`src/rtl/coproc_pkg.sv`:
```
// Shared constants and types for the coprocessor scheduler.
// Latency: n/a (declarations only).
// Backpressure: n/a.
package coproc_pkg;

    // Only opcode the coprocessor implements; every other code is rejected.
    localparam logic [1:0] OP_ADD      = 2'b01;
    localparam int         DEF_TIMEOUT = 15;

    typedef enum logic [1:0] {
        IDLE = 2'd0,
        WAIT = 2'd1,
        RESP = 2'd2
    } state_t;

endpackage

```
`src/rtl/rr_arbiter.sv`:
```
// Round-robin grant among NREQ requesters, searching upward from i_ptr.
// Latency: purely combinational.
// Backpressure: none; the owner decides when a grant is taken.
// Ports: i_req  - request vector
//        i_ptr  - highest-priority requester index for this search
//        o_gnt  - one-hot grant (all zero when no request)
//        o_gnt_idx - binary index of the granted requester
module rr_arbiter #(
    parameter int NREQ = 2,
    parameter int PW   = $clog2(NREQ)
) (
    input  logic [NREQ-1:0] i_req,
    input  logic [PW-1:0]   i_ptr,
    output logic [NREQ-1:0] o_gnt,
    output logic [PW-1:0]   o_gnt_idx
);

    logic          w_found;
    logic [PW-1:0] w_j;

    always_comb begin
        o_gnt     = '0;
        o_gnt_idx = '0;
        w_found   = 1'b0;
        w_j       = '0;
        for (int k = 0; k < NREQ; k++) begin
            // Candidate k positions after the pointer, wrapping at NREQ.
            w_j = PW'((int'(i_ptr) + k) % NREQ);
            if (!w_found && i_req[w_j]) begin
                w_found    = 1'b1;
                o_gnt[w_j] = 1'b1;
                o_gnt_idx  = w_j;
            end
        end
    end

endmodule

```
`src/rtl/coproc_scheduler.sv`:
```
// Shares one add coprocessor among NREQ requesters: arbitrate, run, return result.
// Latency: add 3 cycles accept-to-response, bad opcode 1, timeout 1+TIMEOUT.
// Backpressure: response held until rsp_ready of the owner; no accept outside IDLE.
// Ports: req_*  - per-requester command channel (valid/ready, sliced operands)
//        rsp_*  - one-hot response channel with shared result/error
//        cp_*   - coprocessor operands, opcode, clear and result/ready
module coproc_scheduler
    import coproc_pkg::*;
#(
    parameter int NREQ    = 2,
    parameter int W       = 32,
    parameter int TIMEOUT = DEF_TIMEOUT
) (
    input  logic              clk,
    input  logic              reset,
    input  logic [NREQ-1:0]   req_valid,
    output logic [NREQ-1:0]   req_ready,
    input  logic [NREQ*W-1:0] req_num1,
    input  logic [NREQ*W-1:0] req_num2,
    input  logic [NREQ*2-1:0] req_instr,
    output logic [NREQ-1:0]   rsp_valid,
    input  logic [NREQ-1:0]   rsp_ready,
    output logic [W-1:0]      rsp_result,
    output logic              rsp_error,
    output logic [W-1:0]      cp_num1,
    output logic [W-1:0]      cp_num2,
    output logic [1:0]        cp_instr,
    output logic              cp_clear_n,
    input  logic [W-1:0]      cp_result,
    input  logic              cp_ready
);

    localparam int PW = $clog2(NREQ);

    state_t          r_state;
    logic [PW-1:0]   r_ptr;
    logic [NREQ-1:0] r_gnt;
    logic [W-1:0]    r_num1;
    logic [W-1:0]    r_num2;
    logic [1:0]      r_instr;
    logic [W-1:0]    r_result;
    logic            r_error;
    logic [7:0]      r_cnt;

    logic [NREQ-1:0] w_gnt;
    logic [PW-1:0]   w_gidx;
    logic            w_any;
    logic [W-1:0]    w_num1  [NREQ];
    logic [W-1:0]    w_num2  [NREQ];
    logic [1:0]      w_instr [NREQ];

    // Unpack the flat request buses so the winner can be selected by index.
    for (genvar gi = 0; gi < NREQ; gi++) begin : g_unpack
        assign w_num1[gi]  = req_num1[gi*W +: W];
        assign w_num2[gi]  = req_num2[gi*W +: W];
        assign w_instr[gi] = req_instr[gi*2 +: 2];
    end

    rr_arbiter #(.NREQ(NREQ), .PW(PW)) u_arb (
        .i_req     (req_valid),
        .i_ptr     (r_ptr),
        .o_gnt     (w_gnt),
        .o_gnt_idx (w_gidx)
    );

    assign w_any = |req_valid;

    always_ff @(posedge clk or posedge reset) begin
        if (reset) begin
            r_state  <= IDLE;
            r_ptr    <= '0;
            r_gnt    <= '0;
            r_num1   <= '0;
            r_num2   <= '0;
            r_instr  <= '0;
            r_result <= '0;
            r_error  <= 1'b0;
            r_cnt    <= '0;
        end else begin
            case (r_state)
                IDLE: begin
                    if (w_any) begin
                        r_gnt <= w_gnt;
                        r_ptr <= (w_gidx == PW'(NREQ - 1)) ? '0 : w_gidx + PW'(1);
                        r_cnt <= '0;
                        if (w_instr[w_gidx] == OP_ADD) begin
                            // Operands reach the coprocessor only for a real add.
                            r_num1  <= w_num1[w_gidx];
                            r_num2  <= w_num2[w_gidx];
                            r_instr <= w_instr[w_gidx];
                            r_state <= WAIT;
                        end else begin
                            r_result <= '0;
                            r_error  <= 1'b1;
                            r_state  <= RESP;
                        end
                    end
                end
                WAIT: begin
                    // A ready in the final counted cycle still wins over timeout.
                    if (cp_ready) begin
                        r_result <= cp_result;
                        r_error  <= 1'b0;
                        r_state  <= RESP;
                    end else if (r_cnt == 8'(TIMEOUT - 1)) begin
                        r_result <= '0;
                        r_error  <= 1'b1;
                        r_state  <= RESP;
                    end else begin
                        r_cnt <= r_cnt + 8'd1;
                    end
                end
                RESP: begin
                    if (|(rsp_ready & r_gnt)) begin
                        r_state <= IDLE;
                    end
                end
                default: r_state <= IDLE;
            endcase
        end
    end

    // Gated by reset so a pending request cannot show a grant while held in reset.
    assign req_ready  = (r_state == IDLE && !reset) ? w_gnt : '0;
    assign rsp_valid  = (r_state == RESP) ? r_gnt : '0;
    assign rsp_result = r_result;
    assign rsp_error  = r_error;
    // Clear is released only while waiting, so a stale ready never survives IDLE/RESP.
    assign cp_clear_n = (r_state == WAIT);
    assign cp_num1    = r_num1;
    assign cp_num2    = r_num2;
    assign cp_instr   = r_instr;

endmodule

```
`config.mk`:
```
export PLATFORM = ihp-sg13g2
export DESIGN_NAME = coproc_scheduler
export DESIGN_NICKNAME = d
export VERILOG_FILES = /design/src/rtl/coproc_pkg.sv /design/src/rtl/rr_arbiter.sv /design/src/rtl/coproc_scheduler.sv
export SDC_FILE = /design/constraint.sdc
export NUM_CORES = 1
export LEC_CHECK = 0
export BUFFER_PORTS_ARGS = -buffer_cell sg13g2_buf_1
export CORE_AREA = 24 24 216 162
export DETAILED_ROUTE_END_ITERATION = 8
export DIE_AREA = 0 0 240 186
export PLACE_DENSITY_LB_ADDON = 0.12
export SLEW_MARGIN = 20
export SYNTH_ARGS = -nofsm -noshare
export SYNTH_HDL_FRONTEND = slang
export SYNTH_SLANG_ARGS = --single-unit
```
`constraint.sdc`:
```
create_clock -name clk -period 3.63 [get_ports clk]
set_input_delay 0.5445 -clock clk [delete_from_list [all_inputs] [get_ports clk]]
set_output_delay 0.5445 -clock clk [all_outputs]
set_load 0.005 [all_outputs]
```
==> metrics.md, run 1 <==
| Metric | Value |
|---|---|
| Mapped Nets | `588` |
| Xor/xnor share of the synthesized area | `0%` |
| Sequential share of power | `55.6%` |
| Overflow after GRT | `0` |
| Seq cells post-synth | `112` |
| Total CTS buffers | `17` |
| Slowest cell on the critical path | `buf_1` |
| Clock Power Share | `22.7%` |
| Vias per cell | `between 5 and 6` |
| Failing checks | `fanout limit` |
| First-iteration detailed-routing DRC count | `114` |
| DRT antenna net count | `0` |
| Area of the multi-input gates | `around 3800 sq um` |
| Post-DR wirelength/cell | `around 34 um` |
| Max-fanout violation count | `1` |
| Complex-gate fraction of the synthesized area | `6.479%` |
| Max Root-Sink Buffers | `2` |
| Metal3 usage | `12.98%` |
| Fraction of the mapped netlist area in simple logic gates | `7.953%` |
| Setup-failing EPs final | `0` |
| Ys flop type | `dfrbpq_1` |
| Worst-path cell chain | `buf_1 -> nand2b_1 -> nand2_1 -> mux2_2 -> nand2b_2 -> buf_1 -> buf_1 -> buf_1 -> mux2_1` |
| Vias | `4,066` |
| Boundary Pins | `275` |
| Comb pwr share | `21.7%` |
| Psw | `just over 0.9 mW` |
| Largest net degree at the start of global routing | `17` |
| Final core occ | `48.64%` |
| Final slew viol count | `0` |
| Cell taking the most area after synthesis | `dfrbpq_1` |
| H-Tree Depth | `4` |
| Kind of critical path | `input pin to register` |
| Syn_area_per_cell | `~24 sq um` |
| GR peak layer | `Metal2` |
| Crit path launch type | `input pin` |
| Worst path max stage delay | `0.24 ns` |
| Bufs and invs on worst path | `4` |
| Post-CTS Hold Buffers | `0` |
| Final hold vios | `0` |
| Setup TNS | `0 ns` |
| Gpl congestion | `0.6211` |
| Synthesized area | `9856 sq um` |
| Clk_skew | `around 0.0039 ns` |
| Main combinational cell family by area after synthesis | `multiplexers` |
| Vert. Die Dim | `roughly 190 um` |
| FILL cells | `between 1,000 and 1,500` |
| Clock Sinks | `112` |
| Crit Path Max Fanout | `8` |
| Synth cell count leaders | `mux2_1, dfrbpq_1, and2_1, a21o_1, o21ai_1` |
| Metal2 Usage GRT | `16.29%` |
| Rows | `35` |
| Setup crit end kind | `register` |
| LEAKAGE | `890.6 nW` |
| N_diodes | `0` |
| Status | `finished with violations` |
| Initial Utilization | `about two fifths` |
| Post_cts resized | `0` |
| Post-CTS Setup Bufs | `0` |
| DIE AREA | `44,640 sq um` |
| Cell family with most CP delay | `buffers and inverters` |
| Final wirelength | `24.83 mm` |
| Global-route wire length before repair | `35.57 mm` |
| Layout cell share with drive strength beyond 1 | `3.172%` |
| Vias in the first global route | `4,589` |
| DR WL Metal3 | `~12 mm` |
| Area Overhead vs Synth | `25.35%` |
| Top cells by area, synth | `dfrbpq_1, mux2_1, a21o_1` |
| Ys Warns | `1` |
| DR WL Metal4 | `between 50 and 60 um` |
| GRT Total Usage | `under 10%` |
| Post-synthesis cell type count | `27` |
| Sequential area share after synthesis | `55.67%` |
| Tap cells | `0` |
| Power Dens Cells | `356.8 nW/um^2` |
| Worst-Margin Slew | `0.2590 ns` |
| Worst Hold Class | `register to register` |
| DRC viols | `0` |
| Post-layout min period | `between 1.5 and 2 ns` |
| Mux cell area share after synthesis | `23.77%` |
| Die width | `~240 um` |
| Slew headroom | `roughly 90%` |
| DR pass1 iterations | `4` |
| WL Metal2 | `12.51 mm` |
| Max-capacitance violation count | `0` |
| Final period util | `around half` |
| Most frequent cell after synthesis | `mux2_1` |
| Metal4 GRT Util | `0%` |
| Nets@finish | `898` |
| Clock latency on the worst-skew pair | `0.29 ns` |
| HPWL Detailed | `21.21 mm` |
| Storage cell area | `between 5000 and 6000 sq um` |
| Root Buffer | `buf_8` |
| Port Buffers | `274` |
| Worst-path clk slew | `0.03 ns` |
| Sw frac | `around a fifth` |
| FMAX | `0.5474 GHz` |
| Internal cell power | `3.485 mW` |
| Data arrival, critical path | `2.00 ns` |
| CTS tree | `done` |
| Post-synth top area share | `55.67%` |
| CORE AREA | `25,400 sq um` |
| VDD IR max | `4.688 mV` |
| Worst path required time | `3.80 ns` |
| RSZ-0062 raised after global routing | `false` |
| Worst path most repeated cell | `buf_1` |
| Mapped Cells | `approximately 420` |
| Number of antenna violations at the first check in global routing | `0` |
-- stage by stage --
stage	instances	hold slack, ns	setup WS (ns)	power, mW	instance area [sq um]
floorplan	417	0.2625	0.9557	3.081	9856
global placement	708	0.2644	1.557	3.443	11600
detailed placement	708	0.2649	1.487	3.453	11600
CTS	725	0.2731	1.807	4.463	12350
global route	725	0.2940	1.706	4.621	12350
finish	725	0.2755	1.803	4.408	12350
-- flip-flops by register name (all words and copies together), names as in the netlist --
| signal | cells |
|---|---|
| cp_num1 | 32 |
| cp_num2 | 32 |
| rsp_result | 32 |
| r_cnt | 8 |
| cp_instr | 2 |
| r_gnt | 2 |
| r_state | 2 |
| r_ptr | 1 |
| rsp_error | 1 |
-- power by group through the flow --
stage          clock network (mW)  logic, mW  registers [mW]
2_1_floorplan                   0      0.621            2.46
3_3_place_gp                    0      0.971            2.47
3_5_place_dp                    0      0.986            2.47
4_1_cts                      1.02      0.985            2.46
5_1_grt                      1.06       1.06            2.50
6_report                    0.999      0.957            2.45
-- cell usage in the layout, fill, tap and decap left out, drive strengths merged --
cell / count
a21o: 35
a21oi: 5
a22oi: 2
and2: 42
and4: 2
buf: 336
dfrbpq: 112
inv: 7
mux2: 129
nand2: 13
nand2b: 7
nand3: 3
nor2: 6
nor2b: 4
nor3: 2
nor4: 4
o21ai: 14
or2: 1
or3: 1
-- metal layers --
metal,vias up,part of all wire [%]
Metal3,20,49
Metal5,-,0
Metal1,2157,-
Metal4,0,0.21
Metal2,1889,50
-- path summary, 6_finish.rpt --
check / cells after the start / to / slack [ns] / startpoint
worst min-delay path: 1 / cp_instr[1]$_DFFE_PP0P_ / 0.28 / cp_instr[1]$_DFFE_PP0P_
min in group asynchronous: 2 / cp_num2[12]$_DFFE_PP0P_ / 0.67 / reset
max in group asynchronous: 6 / cp_num1[13]$_DFFE_PP0P_ / 2.03 / reset
worst max-delay path: 9 / cp_num1[10]$_DFFE_PP0P_ / 1.80 / req_valid[0]
worst max register to register: 8 / cp_num1[10]$_DFFE_PP0P_ / 1.92 / r_ptr$_DFFE_PP0P_
worst min register to register: 1 / cp_instr[1]$_DFFE_PP0P_ / 0.28 / cp_instr[1]$_DFFE_PP0P_
-- logic make-up after synthesis --
kind of cell	after synthesis
AOI/OAI and AO/OA	56
DFF	112
muxes	129
buffers and inverters	35
and+or+nand+nor	85
-- cell type report --
type	count	area share (%)
inverter	7	0.3084
clock buffer	17	6.066
multi-input combinational	270	30.47
sequential	112	44.41
timing repair buffer	319	18.74
(Power assumes the default switching activity.)
==> run 2: changes to the inputs <==
- ABC_AREA: unset -> 1
- clock period: 3.63 -> 1.6 ns (I/O delays scaled with it)
==> run 2 against run 1 <==
The run still ends with fanout limit unresolved. Total power up 130%. Setup slack worse by 1.5 ns. Die area is the same. Area after synthesis is 0.20% higher. First-iteration DRC count rose by 120%. Largest cell class unchanged. Clock-buffer cell count unchanged. Via count up 23%. Core utilization grew 0.96 points. Largest power group unchanged. Highest routed layer is now Metal5. Sequential cell count did not move. Sequential share of layout area decreased by 0.86 points. Clock skew up 0.0067 ns.
==> metrics.md, run 2 <==
| Metric | Value |
|---|---|
| Highest-count cells in the layout ignoring fill and taps | `buf_1, nand2_1, o21ai_1, dfrbpq_1, nand2b_1` |
| Post-synth top area share | `between 50% and 60%` |
| DIE AREA | `between 40,000 and 50,000 sq um` |
| Hold path startpoint | `cp_result[20]` |
| Max-capacitance violation count | `0` |
| Post-layout min period | `1.292 ns` |
| Post-DR wirelength/cell | `28.20 um` |
| Worst-path cell chain | `nand2_1 -> nand2_2 -> buf_1 -> and3_1 -> buf_1` |
| Slew headroom | `90.36%` |
| Data arrival, critical path | `1.05 ns` |
| Max Root-Sink Buffers | `2` |
| Bufs and invs on worst path | `2` |
| Final core occ | `between 40% and 50%` |
| WHS Path Cells | `3` |
| Synth cell count leaders | `nand2_1, o21ai_1, dfrbpq_1, nand2b_1` |
| Post-synthesis cell type count | `26` |
| Ys Warns | `1` |
| Worst r2r src | `r_ptr$_DFFE_PP0P_` |
| Global-route wire length before repair | `38.20 mm` |
| Ys flop type | `dfrbpq_1` |
| Crit path launch type | `register` |
| First-iteration detailed-routing DRC count | `roughly 250` |
| H-Tree Depth | `4` |
| Reg2reg setup slack | `roughly 0.36 ns` |
| Most common cell after layout, fill and taps aside | `buf_1` |
| Final period util | `80.78%` |
| DRC viols | `0` |
| Fin worst setup slack | `a little over 0.3 ns` |
| Area Overhead vs Synth | `27.58%` |
| FMAX | `0.7737 GHz` |
| Total Power | `10.29 mW` |
| GRT Total Usage | `7.696%` |
| DP Worst Slack | `0.2292 ns` |
| Port Buffers | `274` |
| Root Buffer | `buf_8` |
| Clock Sinks | `around 110` |
| Worst-Margin Slew | `0.2416 ns` |
| Cell taking the most area after synthesis | `dfrbpq_1` |
| Syn_area_per_cell | `about 17 sq um` |
| Post_cts resized | `0` |
| DRT antenna net count | `0` |
| Clk_skew | `0.01062 ns` |
| Status | `finished with violations` |
| Vias | `roughly 5,000` |
| Final slew viol count | `0` |
| Total CTS buffers | `17` |
| RSZ-0062 raised after global routing | `false` |
| Mapped Nets | `around 770` |
| Vert. Die Dim | `around 190 um` |
| Final hold vios | `0` |
| Worst Hold Class | `input pin to register` |
| Largest net degree at the start of global routing | `17` |
| Setup crit end kind | `primary output` |
| Final instance area | `12,600 sq um` |
| VDD IR max | `11.30 mV` |
| Die width | `240 um` |
| Initial Utilization | `38.88%` |
| Tap cells | `0` |
| Layout cell share with drive strength beyond 1 | `5.145%` |
| Crit Path Max Fanout | `8` |
| Most frequent cell after synthesis | `nand2_1` |
| Worst path max stage delay | `0.20 ns` |
| Worst-path clk slew | `0.03 ns` |
| Placed insts | `approximately 920` |
| Worst Hold Margin | `0.1052 ns` |
| Worst-case reg-to-reg path depth | `9` |
| N_diodes | `0` |
| Max-fanout violation count | `1` |
| Post-CTS Setup Bufs | `0` |
| CORE AREA | `25,400 sq um` |
| Boundary Pins | `275` |
| DR pass1 iterations | `4` |
| Slowest cell on the critical path | `dfrbpq_1` |
| Rows | `35` |
| CTS tree | `done` |
| Post-CTS Hold Buffers | `0` |
| Vias in the first global route | `between 5,000 and 6,000` |
| LEAKAGE | `872.2 nW` |
| Kind of critical path | `register to primary output` |
| Placed Area | `11,850 sq um` |
| Failing checks | `fanout limit` |
| Setup-failing EPs final | `0` |
| Gpl congestion | `roughly 0.6` |
| Vias per cell | `5.361` |
| Setup TNS | `0 ns` |
| Top cells by area, synth | `dfrbpq_1, nand2_1, o21ai_1` |
| HPWL Detailed | `22.64 mm` |
| Mapped Cells | `596` |
| Overflow after GRT | `0` |
| Synthesized area | `9876 sq um` |
| Hold EP | `rsp_result[20]$_DFFE_PP0P_` |
| Cell family with most CP delay | `simple AND/OR/NAND/NOR gates` |
| Number of antenna violations at the first check in global routing | `0` |
| Worst path required time | `1.36 ns` |
| Seq cells post-synth | `112` |
| Nets@finish | `1,106` |
| Final Non-Filler Cells | `933` |
| Final wirelength | `~26 mm` |
| Worst path most repeated cell | `buf_1` |
| Reg-to-Reg End | `cp_num2[11]$_DFFE_PP0P_` |
| Power Dens Cells | `just over 800 nW/um^2` |
| Clock latency on the worst-skew pair | `0.30 ns` |
| Sequential area share after synthesis | `55.56%` |
## run 2: cell types whose count changed in the layout (fill, tap and decap cells not counted), sizes merged, moves of 6 or more
cell / delta
nand2: +172
mux2: -129
o21ai: +116
nand2b: +63
and2: -41
buf: +38
a21o: -33
nor2: +12
inv: +9
a21oi: +6
## run 2: logic make-up after synthesis
group	synth area share, %
buffers and inverters	7.514
flip-flops	55.56
AND/OR/NAND/NOR	23.72
AO/OA/AOI/OAI	13.21
## run 2: layout make-up
| type | instances | area [sq um] |
|---|---|---|
| Clock buffer | 17 | 749.3 |
| Fill cell | 1496 | 12800 |
| Inverter | 16 | 103.4 |
| Multi-Input combinational cell | 431 | 3647 |
| Sequential cell | 112 | 5487 |
| Timing Repair Buffer | 357 | 2613 |
## run 2: worst reg2reg max path, stage by stage (launching register included)
cell,delay [ns]
dfrbpq_1,0.20
nand2_1,0.07
nand2_2,0.06
buf_2,0.12
buf_1,0.14
buf_1,0.14
buf_1,0.18
nand2b_1,0.09
o21ai_1,0.05
o21ai_1,0.08
## run 2: per-layer routing
metal	wire, um	global-route usage, %	vias to the layer above
Metal2	14210	18.61	2255
Metal5	3	0	-
Metal3	11830	12.72	48
Metal4	260	0.1592	2
Metal1	-	-	2697
## run 2: report_power, final
group          internal (mW)  switching, mW
Clock                   1.50          0.768
Sequential              5.25          0.345
Combinational          0.964           1.46
## run 2: worst max-delay path by stage
| stage | cells past startpoint | endpoint | slack (ns) | startpoint |
|---|---|---|---|---|
| global route | 5 | req_ready[1] | 0.19 | r_ptr$_DFFE_PP0P_ |
| global placement | 9 | cp_num1[7]$_DFFE_PP0P_ | 0.27 | req_valid[1] |
| floorplan | 2 | req_ready[1] | 0.01 | reset |
| CTS | 5 | req_ready[1] | 0.25 | r_ptr$_DFFE_PP0P_ |
| finish | 5 | req_ready[1] | 0.31 | r_ptr$_DFFE_PP0P_ |
| detailed placement | 9 | cp_num1[8]$_DFFE_PP0P_ | 0.23 | req_valid[1] |
==> run 3: changes to the inputs <==
- clock period: 1.6 -> 1.2 ns (I/O delays scaled with it)
==> run 3 against run 2 <==
The run still ends with fanout limit unresolved. Total power is 45% higher. First-iteration DRC count is 4.0% lower. Worst hold slack worse by 0.062 ns. Clock skew is 0.0039 ns lower. Critical path depth is 2 higher. Clock power is 33% higher. Setup slack worse by 0.29 ns. Via count is 2.1% higher. Core utilization is 5.1 points higher. Non-clock buffer count is 23 higher.
==> metrics.md, run 3 (same netlist as run 2, synthesis figures left out) <==
| Metric | Value |
|---|---|
| VDD IR max | `21.18 mV` |
| Fin worst setup slack | `0.01392 ns` |
| Worst Hold Class | `input pin to register` |
| Worst-path clk slew | `0.03 ns` |
| Worst-case reg-to-reg path depth | `10` |
| Die width | `240 um` |
| Setup TNS | `0 ns` |
| Post-CTS Hold Buffers | `0` |
| N_diodes | `0` |
| Clock latency on the worst-skew pair | `0.30 ns` |
| H-Tree Depth | `4` |
| FILL cells | `approximately 1,400` |
| Failing checks | `fanout limit` |
| Total CTS buffers | `17` |
| Metal4 GRT Util | `0%` |
| LEAKAGE | `about 800 nW` |
| Vias in the first global route | `around 5,400` |
| DP Worst Slack | `-0.1299 ns` |
| Setup-failing EPs final | `0` |
| Post-layout min period | `1.186 ns` |
| First-iteration detailed-routing DRC count | `242` |
| Worst r2r src | `r_ptr$_DFFE_PP0P_` |
| Reg-to-Reg End | `cp_num1[0]$_DFFE_PP0P_` |
| Gpl congestion | `0.6002` |
| Final period util | `98.84%` |
| Final core occ | `between 50% and 60%` |
| Storage cell area | `5490 sq um` |
| Placed insts | `922` |
| Root Buffer | `buf_8` |
| Crit path launch type | `register` |
| GR peak layer | `Metal2` |
| Crit Path Max Fanout | `5` |
| Worst path max stage delay | `roughly 0.19 ns` |
| Final Non-Filler Cells | `956` |
| Nets@finish | `1,129` |
| Worst-Margin Slew | `between 0.2 and 0.25 ns` |
| Port Buffers | `274` |
| Clk_skew | `slightly below 0.007 ns` |
| WHS Path Cells | `3` |
| DRC viols | `0` |
| Vias | `5,109` |
| Slew headroom | `90.64%` |
| CORE AREA | `between 20,000 and 30,000 sq um` |
| Setup crit end kind | `primary output` |
| Layout cell share with drive strength beyond 1 | `13.81%` |
| Most common cell after layout, fill and taps aside | `buf_1` |
| Placed Area | `12,150 sq um` |
| Largest net degree at the start of global routing | `17` |
| Hold path startpoint | `cp_result[16]` |
| DIE AREA | `44,640 sq um` |
| HPWL Detailed | `23.07 mm` |
| Initial Utilization | `38.88%` |
| Area of the multi-input gates | `3714 sq um` |
| Max-fanout violation count | `1` |
| Worst path required time | `1.02 ns` |
| Rows | `35` |
| Tap cells | `0` |
| DRT antenna net count | `0` |
| Vert. Die Dim | `around 190 um` |
| Area Overhead vs Synth | `40.66%` |
| Clock Sinks | `112` |
| Max Root-Sink Buffers | `2` |
| CTS tree | `done` |
| Kind of critical path | `register to primary output` |
| Worst-path cell chain | `nand2_2 -> nand2_2 -> buf_8 -> buf_16 -> buf_16 -> nor3_2 -> buf_2` |
| Reg2reg setup slack | `0.01 ns` |
| FMAX | `0.8431 GHz` |
| Metal2 Usage GRT | `19.41%` |
| Global-route wire length before repair | `between 30 and 40 mm` |
| Slowest cell on the critical path | `dfrbpq_2` |
| Vias per cell | `5.344` |
| Final wirelength | `27.50 mm` |
| DR pass1 iterations | `4` |
| Data arrival, critical path | `1.01 ns` |
| Power Dens Cells | `1076 nW/um^2` |
| Metal3 usage | `between 10% and 20%` |
| Highest-count cells in the layout ignoring fill and taps | `buf_1, nand2_1, o21ai_1, dfrbpq_1, nand2b_1` |
| Hold EP | `rsp_result[16]$_DFFE_PP0P_` |
| Number of antenna violations at the first check in global routing | `0` |
| Post-DR wirelength/cell | `about 29 um` |
| Final hold vios | `0` |
| Cell family with most CP delay | `buffers and inverters` |
| Max-capacitance violation count | `0` |
| Status | `finished with violations` |
| Final instance area | `13,890 sq um` |
| RSZ-0062 raised after global routing | `true` |
| Final slew viol count | `0` |
| Boundary Pins | `approximately 280` |
| Overflow after GRT | `0` |
| GRT Total Usage | `7.880%` |
| Bufs and invs on worst path | `4` |
==> run 3: area by class of cell <==
cell class | instances | share of cell area, %
timing repair buffer | 380 | 27.57
inverter | 16 | 0.7706
sequential | 112 | 39.52
clock buffer | 17 | 5.394
multi-input combinational | 431 | 26.74
==> run 3: worst max path at each step <==
stage / startpoint / end / slack [ns] / depth (start not counted)
global route: r_ptr$_DFFE_PP0P_ / cp_num1[24]$_DFFE_PP0P_ / -0.08 / 11
finish: r_ptr$_DFFE_PP0P_ / req_ready[0] / 0.01 / 7
CTS: r_ptr$_DFFE_PP0P_ / cp_num1[13]$_DFFE_PP0P_ / -0.01 / 12
floorplan: reset / req_ready[1] / 0.19 / 2
detailed placement: req_valid[1] / cp_num1[10]$_DFFE_PP0P_ / -0.13 / 11
global placement: req_valid[1] / cp_num1[9]$_DFFE_PP0P_ / -0.008 / 11
==> run 3: where the power goes <==
group | internal (mW) | switching, mW
Combinational | 2.23 | 2.18
Sequential | 7.01 | 0.498
Clock | 2.00 | 1.04
Total | 11.2 | 3.71
==> run 3: repair_timing <==
item	in CTS	in global routing
pin swaps	3	23
setup endpoints to repair	6	91
resized for setup	15	90
setup buffers	5	14
==> run 3: through the flow <==
stage / power, mW / hold WS [ns]
global route: 15.72 / 0.01412
global placement: 10.98 / 0.2704
floorplan: 9.596 / 0.2656
CTS: 14.26 / 0.01013
finish: 14.94 / 0.04274
detailed placement: 11.09 / 0.2711
==> run 3: tightest hold or removal path, cell delays in order <==
cell and delay (ns):
buf_1 0.05, nand2_1 0.03, nand2_1 0.04
==> run 3: metal layers <==
| layer | wire length [um] | part of all wire [%] |
|---|---|---|
| Metal4 | 421 | 1.5 |
| Metal5 | 0 | 0 |
| Metal3 | 12160 | 44 |
| Metal2 | 14910 | 54 |
